<file path="src/rtl/program_loader_if.sv">
// Bus bundle between the serial byte source, the program loader and the
// instruction memory / core control.
//   i_rx_valid, i_rx_data : received byte strobe and value (source -> loader)
//   o_wr_en, o_wr_addr,
//   o_wr_data             : instruction memory write port (loader -> memory)
//   o_hold                : core halt request
//   o_done                : one-cycle pulse on a verified frame
//   o_error               : sticky checksum / timeout error
// master drives the byte stream and observes the loader; slave is the loader.
interface program_loader_if #(
  parameter int unsigned ADDR_WIDTH = 8
);
  logic                  i_rx_valid;
  logic [7:0]            i_rx_data;
  logic                  o_wr_en;
  logic [ADDR_WIDTH-1:0] o_wr_addr;
  logic [15:0]           o_wr_data;
  logic                  o_hold;
  logic                  o_done;
  logic                  o_error;

  modport master (
    output i_rx_valid, i_rx_data,
    input  o_wr_en, o_wr_addr, o_wr_data, o_hold, o_done, o_error
  );

  modport slave (
    input  i_rx_valid, i_rx_data,
    output o_wr_en, o_wr_addr, o_wr_data, o_hold, o_done, o_error
  );
endinterface

</file>
<file path="src/rtl/program_loader.sv">
// Boot-time instruction loader. Parses frames of the form
//   0xA5, LEN, LEN x {hi, lo}, CHK
// from a byte stream, writes each 16-bit word into instruction memory at
// consecutive addresses starting from 0, and holds the core halted until the
// frame checksum (mod-256 sum of the data bytes) verifies.
// Ports:
//   i_clk   : clock, rising edge
//   i_rst_n : asynchronous active-low reset
//   bus     : program_loader_if.slave (byte input, memory write port,
//             o_hold / o_done / o_error status)
module program_loader #(
  parameter int unsigned ADDR_WIDTH     = 8,
  parameter int unsigned TIMEOUT_CYCLES = 100000,
  parameter bit          BOOT_HOLD      = 1'b0
) (
  input logic             i_clk,
  input logic             i_rst_n,
  program_loader_if.slave bus
);

  localparam int unsigned TmoW   = $clog2(TIMEOUT_CYCLES + 1);
  localparam logic [7:0]  Header = 8'hA5;

  typedef enum logic [2:0] {StIdle, StLen, StDataHi, StDataLo, StCheck} state_e;

  state_e                state_q;
  logic [7:0]            hi_q;
  logic [7:0]            acc_q;
  logic [8:0]            words_q;  // 9 bits so LEN=0 can mean 256
  logic [ADDR_WIDTH-1:0] addr_q;
  logic [TmoW-1:0]       tmo_q;
  logic                  wr_en_q;
  logic [ADDR_WIDTH-1:0] wr_addr_q;
  logic [15:0]           wr_data_q;
  logic                  hold_q;
  logic                  done_q;
  logic                  error_q;
  logic                  expire;

  // Expiry only counts when no byte arrives; a byte on the expiry cycle wins.
  assign expire = (state_q != StIdle) && !bus.i_rx_valid &&
                  (tmo_q == TmoW'(TIMEOUT_CYCLES - 1));

  always_ff @(posedge i_clk or negedge i_rst_n) begin
    if (!i_rst_n) begin
      state_q   <= StIdle;
      hi_q      <= '0;
      acc_q     <= '0;
      words_q   <= '0;
      addr_q    <= '0;
      tmo_q     <= '0;
      wr_en_q   <= 1'b0;
      wr_addr_q <= '0;
      wr_data_q <= '0;
      hold_q    <= BOOT_HOLD;
      done_q    <= 1'b0;
      error_q   <= 1'b0;
    end else begin
      wr_en_q <= 1'b0;
      done_q  <= 1'b0;

      if (state_q == StIdle || bus.i_rx_valid || expire) begin
        tmo_q <= '0;
      end else begin
        tmo_q <= tmo_q + TmoW'(1);
      end

      if (bus.i_rx_valid) begin
        unique case (state_q)
          StIdle: begin
            if (bus.i_rx_data == Header) begin
              state_q <= StLen;
              hold_q  <= 1'b1;
              error_q <= 1'b0;
              acc_q   <= '0;
              addr_q  <= '0;
            end
          end
          StLen: begin
            words_q <= {(bus.i_rx_data == 8'h00), bus.i_rx_data};
            state_q <= StDataHi;
          end
          StDataHi: begin
            hi_q    <= bus.i_rx_data;
            acc_q   <= acc_q + bus.i_rx_data;
            state_q <= StDataLo;
          end
          StDataLo: begin
            acc_q     <= acc_q + bus.i_rx_data;
            wr_en_q   <= 1'b1;
            wr_addr_q <= addr_q;
            wr_data_q <= {hi_q, bus.i_rx_data};
            addr_q    <= addr_q + ADDR_WIDTH'(1);
            words_q   <= words_q - 9'd1;
            state_q   <= (words_q == 9'd1) ? StCheck : StDataHi;
          end
          StCheck: begin
            if (bus.i_rx_data == acc_q) begin
              done_q <= 1'b1;
              hold_q <= 1'b0;
            end else begin
              // Memory is partially overwritten: keep the core halted.
              error_q <= 1'b1;
            end
            state_q <= StIdle;
          end
          default: state_q <= StIdle;
        endcase
      end else if (expire) begin
        error_q <= 1'b1;
        state_q <= StIdle;
      end
    end
  end

  assign bus.o_wr_en   = wr_en_q;
  assign bus.o_wr_addr = wr_addr_q;
  assign bus.o_wr_data = wr_data_q;
  assign bus.o_hold    = hold_q;
  assign bus.o_done    = done_q;
  assign bus.o_error   = error_q;

endmodule
</file>
<file path="src/flat_wrapper.sv">
// flat-port wrapper written by rule: the top's interface ports become plain ports
module program_loader_flat 
#(
  parameter int unsigned ADDR_WIDTH     = 8,
  parameter int unsigned TIMEOUT_CYCLES = 100000,
  parameter bit          BOOT_HOLD      = 1'b0
)
  (i_clk, i_rst_n, bus_i_rx_valid, bus_i_rx_data, bus_o_wr_en, bus_o_wr_addr, bus_o_wr_data, bus_o_hold, bus_o_done, bus_o_error);
  program_loader_if #(.ADDR_WIDTH(ADDR_WIDTH)) bus_i ();
  input logic i_clk;
  input logic i_rst_n;
  input wire logic [$bits(bus_i.i_rx_valid)-1:0] bus_i_rx_valid;
  input wire logic [$bits(bus_i.i_rx_data)-1:0] bus_i_rx_data;
  output wire logic [$bits(bus_i.o_wr_en)-1:0] bus_o_wr_en;
  output wire logic [$bits(bus_i.o_wr_addr)-1:0] bus_o_wr_addr;
  output wire logic [$bits(bus_i.o_wr_data)-1:0] bus_o_wr_data;
  output wire logic [$bits(bus_i.o_hold)-1:0] bus_o_hold;
  output wire logic [$bits(bus_i.o_done)-1:0] bus_o_done;
  output wire logic [$bits(bus_i.o_error)-1:0] bus_o_error;
  assign bus_i.i_rx_valid = bus_i_rx_valid;
  assign bus_i.i_rx_data = bus_i_rx_data;
  assign bus_o_wr_en = bus_i.o_wr_en;
  assign bus_o_wr_addr = bus_i.o_wr_addr;
  assign bus_o_wr_data = bus_i.o_wr_data;
  assign bus_o_hold = bus_i.o_hold;
  assign bus_o_done = bus_i.o_done;
  assign bus_o_error = bus_i.o_error;
  program_loader #(.ADDR_WIDTH(ADDR_WIDTH), .TIMEOUT_CYCLES(TIMEOUT_CYCLES), .BOOT_HOLD(BOOT_HOLD)) u_core (.i_clk(i_clk), .i_rst_n(i_rst_n), .bus(bus_i));
endmodule
</file>
<file path="config.mk">
export PLATFORM = asap7
export DESIGN_NAME = program_loader_flat
export DESIGN_NICKNAME = d
export VERILOG_FILES = /design/src/rtl/program_loader_if.sv /design/src/rtl/program_loader.sv /design/src/flat_wrapper.sv
export SDC_FILE = /design/constraint.sdc
export NUM_CORES = 1
export LEC_CHECK = 0
export BUFFER_PORTS_ARGS = -buffer_cell BUFx4_ASAP7_75t_R
export CORE_MARGIN = 0.75
export CORE_UTILIZATION = 60
export CORNER = WC
export DETAILED_ROUTE_END_ITERATION = 10
export GPL_TIMING_DRIVEN = 0
export PLACE_DENSITY_LB_ADDON = 0.12
export RECOVER_POWER = 50
export SETUP_SLACK_MARGIN = 2.0
export SYNTH_ARGS = -nofsm -noshare
export SYNTH_HDL_FRONTEND = slang
export SYNTH_SLANG_ARGS = --single-unit
export TNS_END_PERCENT = 5
</file>
<file path="constraint.sdc">
# times in ps, capacitances in fF
create_clock -name i_clk -period 840 [get_ports i_clk]
set_input_delay 168 -clock i_clk [delete_from_list [all_inputs] [get_ports i_clk]]
set_output_delay 168 -clock i_clk [all_outputs]
set_load 10 [all_outputs]
</file>
# Yosys cells after proc, flatten, opt, wreduce, memory -nomap -nowiden

Index checks and enable logic that the tools add are counted.

Add/sub/neg operators: 4
Multipliers: 0
Divide/modulo/power cells: 0
Magnitude comparators: 0
Equal/unequal tests: 13
Shifts and indexed selects: 0
Muxes and demuxes: 23
Bitwise operators: 0
Reduce and logical (&&, ||, !) cells: 22

Operator list:

| operator              | number |
|---|---|
| $pmux 8 s2            | 2 |
| $pmux 9 s2            | 1 |
| $add 17x1->17 const B | 1 |
| $eq 17x17->1 const B  | 1 |
| $mux 17               | 1 |
| $mux 3                | 4 |
| $pmux 3 s4            | 1 |
| $mux 1                | 11 |
| $reduce_bool 2->1     | 5 |
| $eq 9x1->1 const B    | 1 |
| $sub 9x1->9 const B   | 1 |
| $add 8x1->8 const B   | 1 |
| $add 8x8->8           | 1 |
| $eq 8x8->1            | 1 |
| $eq 8x8->1 const B    | 1 |
| $logic_not 8->1       | 1 |
| $mux 8                | 1 |
| $reduce_and 2->1      | 4 |
| $reduce_and 4->1      | 2 |
| $eq 3x2->1 const B    | 2 |
| $ne 3x3->1 const B    | 2 |
| $reduce_and 3->1      | 2 |
| $pmux 1 s2            | 2 |
| $eq 3x1->1 const B    | 1 |
| other kinds (10)      | 12 |

Flip-flop bits (word level): 81
Bits in latches: 0
Memory bits (writable): 0
Bits in read-only memories: 0
Input bits: 11
Output and inout bits: 28
Word-level logic and storage cells: 74
Memories kept: 0

# Depth between registers and ports, before layout

Gate-level depths: netlist of run 1.

Depth after elaboration: 5
Mapped depth: 10
Depth with buffers taken out: 10

# Worst setup path before layout of run 1

OpenSTA, ideal clock, no wires.

Kind: register to register
Start point: register u_core.tmo_q[0]
End point: register u_core.tmo_q[16]
Setup time: 33.3 ps
Data arrival time: 594.8 ps
Data required time: 806.7 ps
Slack: 211.9 ps
Stages on the path, launching flop included: 8
Path buffers: 0
Path through: DFFASRHQNx1 OR5x2 OR4x2 OR5x2 OR3x1 OR3x1 XOR2x2 AND2x4

Longest elaborated chain between the ends: 4
Elaborated cells on any way between the ends: 5
Those cells by class: add/sub: 1; eq/ne: 1; mux: 1; reduce/logical: 2

Ends and longest elaborated chain:

| item                                                                  | RTL line             | RTL |
|---|---|---|
| start, declared                                                       | program_loader.sv:31 | `logic [TmoW-1:0] tmo_q;` |
| start signal, assigned                                                | program_loader.sv:65 | `tmo_q <= tmo_q + TmoW'(1);` |
| parallel branches: the longest is 3 deep, another holds $add 17x1->17 | n/a                  |  |
| $mux 17 *                                                             | program_loader.sv:62 | `if (state_q == StIdle \|\| bus.i_rx_valid \|\| expire) begin` |

Every way passes the cells marked *.
A chain may end at the register's enable or synchronous reset.

# Worst setup path in the final report of run 1

Same ends and word-level chain as after synthesis.

==> results of run 1 <==
-- stage by stage --
step / cells / power [W] / hold slack [ps] / instance area [sq um] / setup WS (ps)
2_1_floorplan: 524 / 0.000349 / 81.1 / 67.1 / 212
3_3_place_gp: 630 / 0.000388 / 85.6 / 72.5 / 196
3_5_place_dp: 630 / 0.000392 / 85.7 / 72.5 / 194
4_1_cts: 645 / 0.000441 / 84.0 / 74.0 / 181
5_1_grt: 645 / 0.000455 / 88.2 / 73.9 / 172
6_report: 645 / 0.000440 / 84.3 / 73.9 / 181
-- cell usage after synthesis (all sizes together) --
master,count
AND4,6
OR3,12
AND5,5
TIEHI,1
AND3,42
XNOR2,10
OAI21,8
NOR2,17
AOI22,1
OA222,1
AO22,3
NAND2,43
OAI22,4
XOR2,9
INV,58
DFFASRHQN,81
OR4,9
AOI21,10
OA211,2
AO32,4
BUF,22
AND2,16
FA,1
MAJ,5
AO21,42
OR5,3
OR2,5
OA21,22
NAND3,2
-- metal layers --
metal	up-vias	part of all wire, %
M6	0	0
M7	-	0
M3	237	50
M1	1649	-
M2	2396	37
M5	0	2.9
M4	32	9.9
-- kinds of logic (layout without fill, tap and decap cells) --
family                   Yosys count  count (layout)  share of synthesized area (%)
AND/OR/NAND/NOR                  160             160                           23.2
AO/OA/AOI/OAI                     97              97                           15.8
flip-flops                        81              81                           48.3
XOR/XNOR                          19              19                           4.79
buffers and inverters             80             127                           6.51
adder cells (fa/ha/maj)            6               6                           1.35
other                              1              81                         0.0688
-- worst max path at each step --
stage,start,to,slack (ps),cells past startpoint
finish,u_core.tmo_q[0]$_DFF_PN0_,u_core.tmo_q[16]$_DFF_PN0_,181,7
detailed placement,u_core.tmo_q[0]$_DFF_PN0_,u_core.tmo_q[16]$_DFF_PN0_,194,7
global route,u_core.tmo_q[0]$_DFF_PN0_,u_core.tmo_q[16]$_DFF_PN0_,172,7
floorplan,u_core.tmo_q[0]$_DFF_PN0_,u_core.tmo_q[16]$_DFF_PN0_,212,7
global placement,u_core.tmo_q[0]$_DFF_PN0_,u_core.tmo_q[16]$_DFF_PN0_,196,7
CTS,u_core.tmo_q[0]$_DFF_PN0_,u_core.tmo_q[16]$_DFF_PN0_,181,7
-- flip-flops by register name (all words and copies together), names as in the netlist --
| name | flops |
|---|---|
| u_core.bus.o_error | 1 |
| u_core.tmo_q | 17 |
| u_core.acc_q | 8 |
| u_core.words_q | 9 |
| u_core.hi_q | 8 |
| u_core.bus.o_wr_data | 16 |
| u_core.state_q | 3 |
| u_core.bus.o_wr_en | 1 |
| u_core.bus.o_done | 1 |
| u_core.addr_q | 8 |
| u_core.bus.o_hold | 1 |
| u_core.bus.o_wr_addr | 8 |
-- report_power, final --
| part | internal, W | total (W) | switching (W) |
|---|---|---|---|
| Clock | 0.0000216 | 0.0000503 | 0.0000287 |
| Combinational | 0.000100 | 0.000234 | 0.000133 |
| Sequential | 0.000130 | 0.000156 | 0.0000263 |
-- layout make-up --
| cell class | instances | area (sq um) | share of cell area [%] |
|---|---|---|---|
| multi-input combinational | 282 | 28.7 | 38.8 |
| buffer | 22 | 1.60 | 2.17 |
| tap | 74 | 2.16 | 2.92 |
| sequential | 81 | 30.7 | 41.5 |
| clock buffer | 14 | 1.39 | 1.87 |
| tie | 81 | 3.54 | 4.79 |
| clock inverter | 1 | 0.0875 | 0.118 |
| inverter | 58 | 2.54 | 3.43 |
| timing repair buffer | 32 | 3.24 | 4.38 |
-- critical path: cells and delay by family (launching register included) --
family / cells / cell delay, ps
flops: 1 / 125
simple gates: 6 / 451
xor+xnor: 1 / 54
==> metrics.json, run 1 <==
{
  "vias": 4314,
  "placement_rows": 37,
  "required_time_of_the_worst_setup_path_ps": 908,
  "min_delay_path_depth": 1,
  "post_route_cells_drive_above_1_share_pct": 24.9,
  "clock_latency_ps": 98,
  "area_delta_synth_final_pct": 16.3,
  "global_route.peak_usage_layer": "M2",
  "post-route-period-util_pct": 78.5,
  "floorplan_die_width_microns": 11.8,
  "syn-instance-count": 444,
  "gr_overflow_total": 0,
  "clock_input_transition_at_the_sequential_cells_of_the_worst_setup_and_hold_paths_ps": 59,
  "report.final.hold_viol_count": 0,
  "worst_ir_drop_vdd_mv": 3.54,
  "run_status": "complete, but fails checks",
  "cts_max_path_buffers": 2,
  "cp-start-kind": "flop",
  "tns_ps": 0,
  "slew_violations": 82,
  "diodes": 0,
  "tightest_slew_ps": 557,
  "maxSlewHeadroom_pct": -74.0,
  "min-delay-start": "u_core.bus.o_wr_addr[0]$_DFFE_PN0P_",
  "synth-seq-cells": 81,
  "die_area_sq_um": 139,
  "dp.final_hpwl_microns": 782,
  "cp_max_fo": 6,
  "via_count_of_the_first_global_routing_pass": 3805,
  "dr.first_iter.drc_count": 117,
  "worstPathArrival_ps": 728,
  "num-fill-cells": 550,
  "path_cells": "OR5x2 -> OR4x2 -> OR5x2 -> OR3x1 -> OR3x1 -> XOR2x2 -> AND2x4",
  "m2_length_microns": 395,
  "holdCritPathClass": "flop to flop",
  "clk_root_buffer_cell": "BUFx2_ASAP7_75t_R",
  "synthTopCellsByArea": "DFFASRHQNx1_ASAP7_75t_R (48%), NAND2x1_ASAP7_75t_R (5.9%), AND3x1_ASAP7_75t_R (5.8%)",
  "maximum_number_of_pins_on_one_net_before_global_route_repair": 82,
  "globalRoutem3Util_pct": 19.5,
  "clock_tree_from_tritoncts": "built",
  "drt_first_pass_iters": 4,
  "drt-total-wl_mm": 1.08,
  "drt_drc_violations_left": 0,
  "start_util_pct": 62.0,
  "route.detailed.vias_per_inst": 6.69,
  "most-common-layout-cells": "DFFASRHQNx1_ASAP7_75t_R (81), TIEHIx1_ASAP7_75t_R (81), INVx1_ASAP7_75t_R (58)",
  "numClockSinks": 81,
  "grt_pass1_wl_mm": 1.75,
  "maxCapViolations": 0,
  "synth_top_area_share_pct": 48.3,
  "die_y_microns": 11.8,
  "max_clock_freq_ghz": 1.52,
  "design.final.nets": 579,
  "routed-wl-m3_microns": 541,
  "r2r-end": "u_core.tmo_q[16]$_DFF_PN0_",
  "post_synth_num_cell_types": 33,
  "finalClockSkew_ps": 9.82,
  "syn-cell-area_sq_um": 63.6,
  "period_needed_ps": 659,
  "yosys.area.top_type": "DFFASRHQNx1_ASAP7_75t_R",
  "cpPeakStageDelay_ps": 125,
  "synth.yosys.seq_area_share_pct": 48.3,
  "worst_r2r_path_depth": 7,
  "cts.htree.levels": 3,
  "util_after_layout_pct": 72.1,
  "grt_use_m4_pct": 2.15,
  "design.core.area_sq_um": 102,
  "number_of_clock_buffers_inserted_by_tritoncts": 9,
  "failing_checks": "max-slew violations",
  "timing.reg2reg.setup_slack_ps": 181,
  "gp_routability_congestion": 0.543,
  "m2_track_usage_gr_pct": 23.5,
  "cts.repair_timing.setup_buffer_count": 0,
  "power.density_cell_area_nw_per_um2": 5950,
  "setup_violations": 0,
  "setup_repair_after_global_routing_missed_its_margin": "no",
  "p_leak_nw": 662,
  "post_cts.resized_instances": 0,
  "holdBufCountCts": 0,
  "numPortBuffers": 32,
  "ant_nets": 0,
  "yosys_warnings": 1,
  "route.detailed.wl_per_inst_microns": 1.67,
  "path_class": "flop to flop",
  "io-pin-count": 39,
  "wl_m4_microns": 107,
  "grt_use_total_pct": 9.82,
  "reg2reg_from": "u_core.tmo_q[0]$_DFF_PN0_",
  "syn_area_per_cell_sq_um": 0.143,
  "worst_setup_path_end_kind": "flop",
  "cp_slowest_cell": "DFFASRHQNx1_ASAP7_75t_R",
  "end_of_the_worst_hold_path": "u_core.bus.o_wr_addr[0]$_DFFE_PN0P_"
}
No activity file was read; power rests on OpenSTA's default activity.
==> run 2, diff against run 1 <==
- CORE_UTILIZATION: 60 -> 54
- clock period: 840 -> 580 ps (I/O delays scaled with it)
==> run 2 against run 1 <==
Compared with the run above: the flow still finishes with violations (max-slew violations); cell area up 1.8%; first-iteration DRC count up 21%; combinational power grew 46%; setup slack got worse by 170 ps; clock skew is 3.3 ps lower; sequential power grew 45%; register-to-register slack got worse by 170 ps; global-route usage shrank 0.14 points; largest cell class unchanged; highest routed layer unchanged.
==> metrics.json, run 2 (same netlist as run 1, synthesis figures left out) <==
{
  "run_status": "complete, but fails checks",
  "failing_checks": "max-slew violations",
  "m2_track_usage_gr_pct": 22.2,
  "routed-wl-m3_microns": 602,
  "cp_max_fo": 4,
  "cts.htree.levels": 3,
  "max_clock_freq_ghz": 1.75,
  "p_leak_nw": 685,
  "holdBufCountCts": 0,
  "globalRoutem3Util_pct": 20.2,
  "hold_ws_ps": 67.0,
  "design.final.nets": 593,
  "required_time_of_the_worst_setup_path_ps": 645,
  "power.density_cell_area_nw_per_um2": 8630,
  "gp_routability_congestion": 0.563,
  "internal_power_w": 0.000370,
  "report.final.hold_viol_count": 0,
  "dp.final_hpwl_microns": 826,
  "clock_tree_from_tritoncts": "built",
  "drt_first_pass_iters": 4,
  "wl_m4_microns": 113,
  "global_route.peak_usage_layer": "M2",
  "route.detailed.wl_per_inst_microns": 1.74,
  "via_count_of_the_first_global_routing_pass": 4121,
  "drt-total-wl_mm": 1.16,
  "path_class": "flop to flop",
  "most-common-layout-cells": "DFFASRHQNx1_ASAP7_75t_R (81), TIEHIx1_ASAP7_75t_R (81), INVx1_ASAP7_75t_R (58)",
  "cp-start-kind": "flop",
  "m2_length_microns": 419,
  "die_y_microns": 12.3,
  "start_util_pct": 55.9,
  "grt_use_m4_pct": 2.41,
  "clock_input_transition_at_the_sequential_cells_of_the_worst_setup_and_hold_paths_ps": 40,
  "finalClockSkew_ps": 6.54,
  "ant_nets": 0,
  "holdCritPathClass": "primary input to flop",
  "comb_power_share_pct": 52.6,
  "setup_violations": 0,
  "maxSlewHeadroom_pct": -71.9,
  "pre_cts_slack_ps": -57.1,
  "gr_overflow_total": 0,
  "diodes": 0,
  "grt_use_total_pct": 9.68,
  "clkPwrFrac_pct": 12.7,
  "cts_max_path_buffers": 2,
  "floorplan_die_width_microns": 12.3,
  "io-pin-count": 39,
  "p_seq_share_pct": 34.7,
  "post_route_cells_drive_above_1_share_pct": 26.8,
  "numPortBuffers": 32,
  "route.detailed.vias_per_inst": 6.70,
  "clock_latency_ps": 95,
  "worst_setup_path_end_kind": "flop",
  "timing.reg2reg.setup_slack_ps": 9,
  "maxCapViolations": 0,
  "placement_rows": 39,
  "tot_pwr_w": 0.000650,
  "slew_violations": 82,
  "period_needed_ps": 571,
  "numClockSinks": 81,
  "power_switching_w": 0.000279,
  "tightest_slew_ps": 550,
  "net_switching_fraction_of_the_power_pct": 43.0,
  "tns_ps": 0,
  "largest_register_ff_count": 17,
  "vias": 4448,
  "clk_root_buffer_cell": "BUFx4_ASAP7_75t_R",
  "util_after_layout_pct": 66.2,
  "grt_pass1_wl_mm": 1.90,
  "post-route-worst-setup-slack_ps": 9.28,
  "post_cts.resized_instances": 0,
  "dr.first_iter.drc_count": 142,
  "num-fill-cells": 611,
  "design.core.area_sq_um": 114,
  "number_of_clock_buffers_inserted_by_tritoncts": 9,
  "area_delta_synth_final_pct": 18.4,
  "worstPathArrival_ps": 636,
  "post-route-period-util_pct": 98.4,
  "maximum_number_of_pins_on_one_net_before_global_route_repair": 82,
  "worst_ir_drop_vdd_mv": 5.83,
  "die_area_sq_um": 152,
  "drt_drc_violations_left": 0,
  "register_with_the_highest_flop_count": "u_core.tmo_q"
}
==> run 2: changes by cell type in the layout (fill, tap and decap cells not counted) <==
cell,delta
BUFx10_ASAP7_75t_R,-1
BUFx2_ASAP7_75t_R,+5
BUFx4_ASAP7_75t_R,+7
INVx3_ASAP7_75t_R,+2
INVx5_ASAP7_75t_R,+1
INVx6_ASAP7_75t_R,+1
==> run 2: through the flow <==
stage,area [sq um],std cells
after detailed placement,72.6,634
after floorplan,67.1,524
after CTS,74.9,658
final,75.3,664
after global routing,75.3,664
after global placement,72.6,634
==> run 2: layout make-up <==
cell class	instances	area, sq um	share of cell area (%)
clock inverters	5	0.452	0.600
well taps	78	2.27	3.02
inverters	58	2.54	3.37
plain buffers	22	1.60	2.13
multi-input cells	282	28.7	38.1
flip-flops and latches	81	30.7	40.8
clock buffers	11	1.30	1.72
repair buffers	46	4.20	5.58
tie cells	81	3.54	4.71
==> run 2: routing by layer <==
metal / share of wire (%) / vias to the layer above
M2: 36 / 2469
M1: - / 1678
M7: 0 / -
M3: 52 / 263
M5: 1.9 / 0
M6: 0 / 0
M4: 9.8 / 38
==> run 2: path summary, 6_finish.rpt <==
check	from	endpoint	cells past startpoint
worst max register to register	u_core.tmo_q[1]$_DFF_PN0_	u_core.tmo_q[16]$_DFF_PN0_	7
worst min-delay path	bus_i_rx_data[4]	u_core.hi_q[4]$_DFFE_PN0P_	2
min in group asynchronous	i_rst_n	u_core.tmo_q[13]$_DFF_PN0_	1
max in group asynchronous	i_rst_n	u_core.acc_q[4]$_DFFE_PN0P_	1
worst max-delay path	u_core.tmo_q[1]$_DFF_PN0_	u_core.tmo_q[16]$_DFF_PN0_	7
worst min register to register	u_core.bus.o_error$_DFFE_PN0P_	u_core.bus.o_error$_DFFE_PN0P_	1
==> run 2: worst max-delay path, cell delays in order, from the launching register on <==
cell                     delay [ps]
DFFASRHQNx1_ASAP7_75t_R          97
OR5x2_ASAP7_75t_R                93
OR4x2_ASAP7_75t_R                74
OR5x2_ASAP7_75t_R                92
OR3x1_ASAP7_75t_R                51
OR3x1_ASAP7_75t_R                54
XOR2x2_ASAP7_75t_R               53
AND2x4_ASAP7_75t_R               26
==> run 2: power groups by stage <==
stage          registers [W]  logic [W]  clock network, W
3_3_place_gp        0.000229   0.000334                 0
6_report            0.000226   0.000342         0.0000824
4_1_cts             0.000225   0.000342         0.0000836
2_1_floorplan       0.000225   0.000280                 0
3_5_place_dp        0.000230   0.000338                 0
5_1_grt             0.000229   0.000356         0.0000877
==> run 2: repair_timing <==
item                       4_1_cts  5_1_grt
hold endpoints to repair         0        0
setup endpoints to repair        2        2
setup buffers                    8        6
pin swaps                        3        4
==> run 3, diff against run 2 <==
- GPL_TIMING_DRIVEN: 0 -> 1
- MAX_ROUTING_LAYER: not set -> M5
==> run 3 against run 2 <==
Compared with the run above: the run still ends with max-slew violations unresolved; setup slack better by 11 ps; cell area is 0.58% lower; core utilization shrank 0.38 points; total power shrank 0.36%; clock-buffer cell count rose by 2; die area is the same; critical path type unchanged; critical endpoint unchanged.
==> metrics.json, run 3 (same netlist as run 1, synthesis figures left out) <==
{
  "run_status": "complete, but fails checks",
  "failing_checks": "max-slew violations",
  "start_util_pct": 55.9,
  "grt_use_total_pct": 12.1,
  "design.final.nets": 582,
  "worst_ir_drop_vdd_mv": 5.65,
  "post_route_cells_drive_above_1_share_pct": 25.6,
  "cts.htree.levels": 3,
  "report.final.hold_viol_count": 0,
  "diodes": 0,
  "numClockSinks": 81,
  "cts_max_path_buffers": 2,
  "period_needed_ps": 559,
  "gp_routability_congestion": 0.644,
  "drt_drc_violations_left": 0,
  "cpPeakStageDelay_ps": 101,
  "placement_rows": 39,
  "critical_path.top_delay_family": "simple AND/OR/NAND/NOR gates",
  "clock_tree_from_tritoncts": "built",
  "design.core.area_sq_um": 114,
  "cp_num_buf_inv": 0,
  "setup_violations": 0,
  "finalClockSkew_ps": 6.27,
  "tightest_slew_ps": 461,
  "dp.final_hpwl_microns": 799,
  "worst_setup_path_end_kind": "flop",
  "clock_input_transition_at_the_sequential_cells_of_the_worst_setup_and_hold_paths_ps": 36,
  "slew_violations": 69,
  "holdCritPathClass": "primary input to flop",
  "largest_register_ff_count": 17,
  "floorplan_die_width_microns": 12.3,
  "die_area_sq_um": 152,
  "holdBufCountCts": 0,
  "dr.first_iter.drc_count": 97,
  "gr_overflow_total": 0,
  "register_with_the_highest_flop_count": "u_core.tmo_q",
  "drt_first_pass_iters": 4,
  "hold_ws_ps": 73.4,
  "tot_pwr_w": 0.000648,
  "die_y_microns": 12.3,
  "power.density_cell_area_nw_per_um2": 8650,
  "required_time_of_the_worst_setup_path_ps": 645,
  "cp_max_fo": 2,
  "via_count_of_the_first_global_routing_pass": 4050,
  "io-pin-count": 39,
  "route.detailed.vias_per_inst": 6.58,
  "post-route-worst-setup-slack_ps": 20.6,
  "vias": 4298,
  "cp_slowest_cell": "DFFASRHQNx1_ASAP7_75t_R",
  "route.detailed.wl_per_inst_microns": 1.71,
  "worstPathArrival_ps": 624,
  "post_cts.resized_instances": 0,
  "maximum_number_of_pins_on_one_net_before_global_route_repair": 69,
  "post-route-period-util_pct": 96.4,
  "max_clock_freq_ghz": 1.79,
  "grt_pass1_wl_mm": 1.84,
  "setup_repair_after_global_routing_missed_its_margin": "no",
  "clock_latency_ps": 92,
  "path_cells": "OR5x2 -> OR4x2 -> OR5x2 -> OR3x1 -> OR3x1 -> XOR2x2 -> AND2x4",
  "most-common-layout-cells": "DFFASRHQNx1_ASAP7_75t_R (81), TIEHIx1_ASAP7_75t_R (81), INVx1_ASAP7_75t_R (57)",
  "path_class": "flop to flop",
  "cp-start-kind": "flop",
  "p_leak_nw": 680,
  "num-fill-cells": 632,
  "pre_cts_slack_ps": 25.7,
  "clk_root_buffer_cell": "BUFx4_ASAP7_75t_R",
  "maxSlewHeadroom_pct": -43.9,
  "area_delta_synth_final_pct": 17.8,
  "ant_nets": 0,
  "number_of_clock_buffers_inserted_by_tritoncts": 9,
  "numPortBuffers": 38,
  "cts.repair_timing.setup_buffer_count": 0,
  "drt-total-wl_mm": 1.11,
  "maxCapViolations": 0
}
## run 3: changes by cell type in the layout (fill, tap and decap cells not counted)
cell / change
BUFx5_ASAP7_75t_R: +1
BUFx10_ASAP7_75t_R: +1
INVx2_ASAP7_75t_R: +1
BUFx4_ASAP7_75t_R: +8
INVx1_ASAP7_75t_R: -1
BUFx2_ASAP7_75t_R: -19
INVx4_ASAP7_75t_R: -1
INVx6_ASAP7_75t_R: -1
## run 3: layer usage
layer  routed length, microns  global-route usage, %  share of wire, %  vias to the layer above
M5                         28                   2.68               2.5                        0
M6                          0                      -                 0                        0
M2                        420                   20.9                38                     2411
M3                        579                   19.4                52                      199
M4                         85                   2.36               7.6                       32
M1                          -                      -                 -                     1656
M7                          0                      -                 0                        -
## run 3: per-stage QoR
step	TNS [ps]	instances	util, %	area, sq um
global route	0	653	65.8	74.9
detailed placement	0	637	64.3	73.1
finish	0	653	65.8	74.9
floorplan	-35.8	524	-	67.1
CTS	0	653	65.9	74.9
global placement	0	637	64.3	73.1
## run 3: worst reg2reg max path, stage by stage (launching register included)
cell and delay (ps):
DFFASRHQNx1_ASAP7_75t_R 101, OR5x2_ASAP7_75t_R 93, OR4x2_ASAP7_75t_R 73, OR5x2_ASAP7_75t_R 85, OR3x1_ASAP7_75t_R 50, OR3x1_ASAP7_75t_R 51
XOR2x2_ASAP7_75t_R 53, AND2x4_ASAP7_75t_R 27
## run 3: area by class of cell
class,count,area [sq um],share of cell area (%)
Clock buffer,13,1.57,2.10
Clock inverter,3,0.248,0.331
Inverter,58,2.55,3.41
Multi-Input combinational cell,282,28.7,38.3
Sequential cell,81,30.7,41.0
Tap cell,78,2.27,3.04
Tie cell,81,3.54,4.73
Timing Repair Buffer,57,5.28,7.05
## run 3: path summary, 6_finish.rpt
path | to | slack [ps] | start | depth (start not counted)
setup / recovery | u_core.tmo_q[16]$_DFF_PN0_ | 21 | u_core.tmo_q[4]$_DFF_PN0_ | 7
hold / removal | u_core.hi_q[0]$_DFFE_PN0P_ | 73 | bus_i_rx_data[0] | 2
setup reg to reg | u_core.tmo_q[16]$_DFF_PN0_ | 21 | u_core.tmo_q[4]$_DFF_PN0_ | 7
hold reg to reg | u_core.bus.o_error$_DFFE_PN0P_ | 86 | u_core.bus.o_error$_DFFE_PN0P_ | 1
max in group asynchronous | u_core.acc_q[2]$_DFFE_PN0P_ | 250 | i_rst_n | 2
min in group asynchronous | u_core.tmo_q[10]$_DFF_PN0_ | 123 | i_rst_n | 1
## run 3: power breakdown
part           total [W]  internal (W)  leakage, nW  switching, W
Combinational   0.000337      0.000143          460      0.000193
Clock          0.0000849     0.0000410         31.5     0.0000439
Sequential      0.000226      0.000188          189     0.0000378
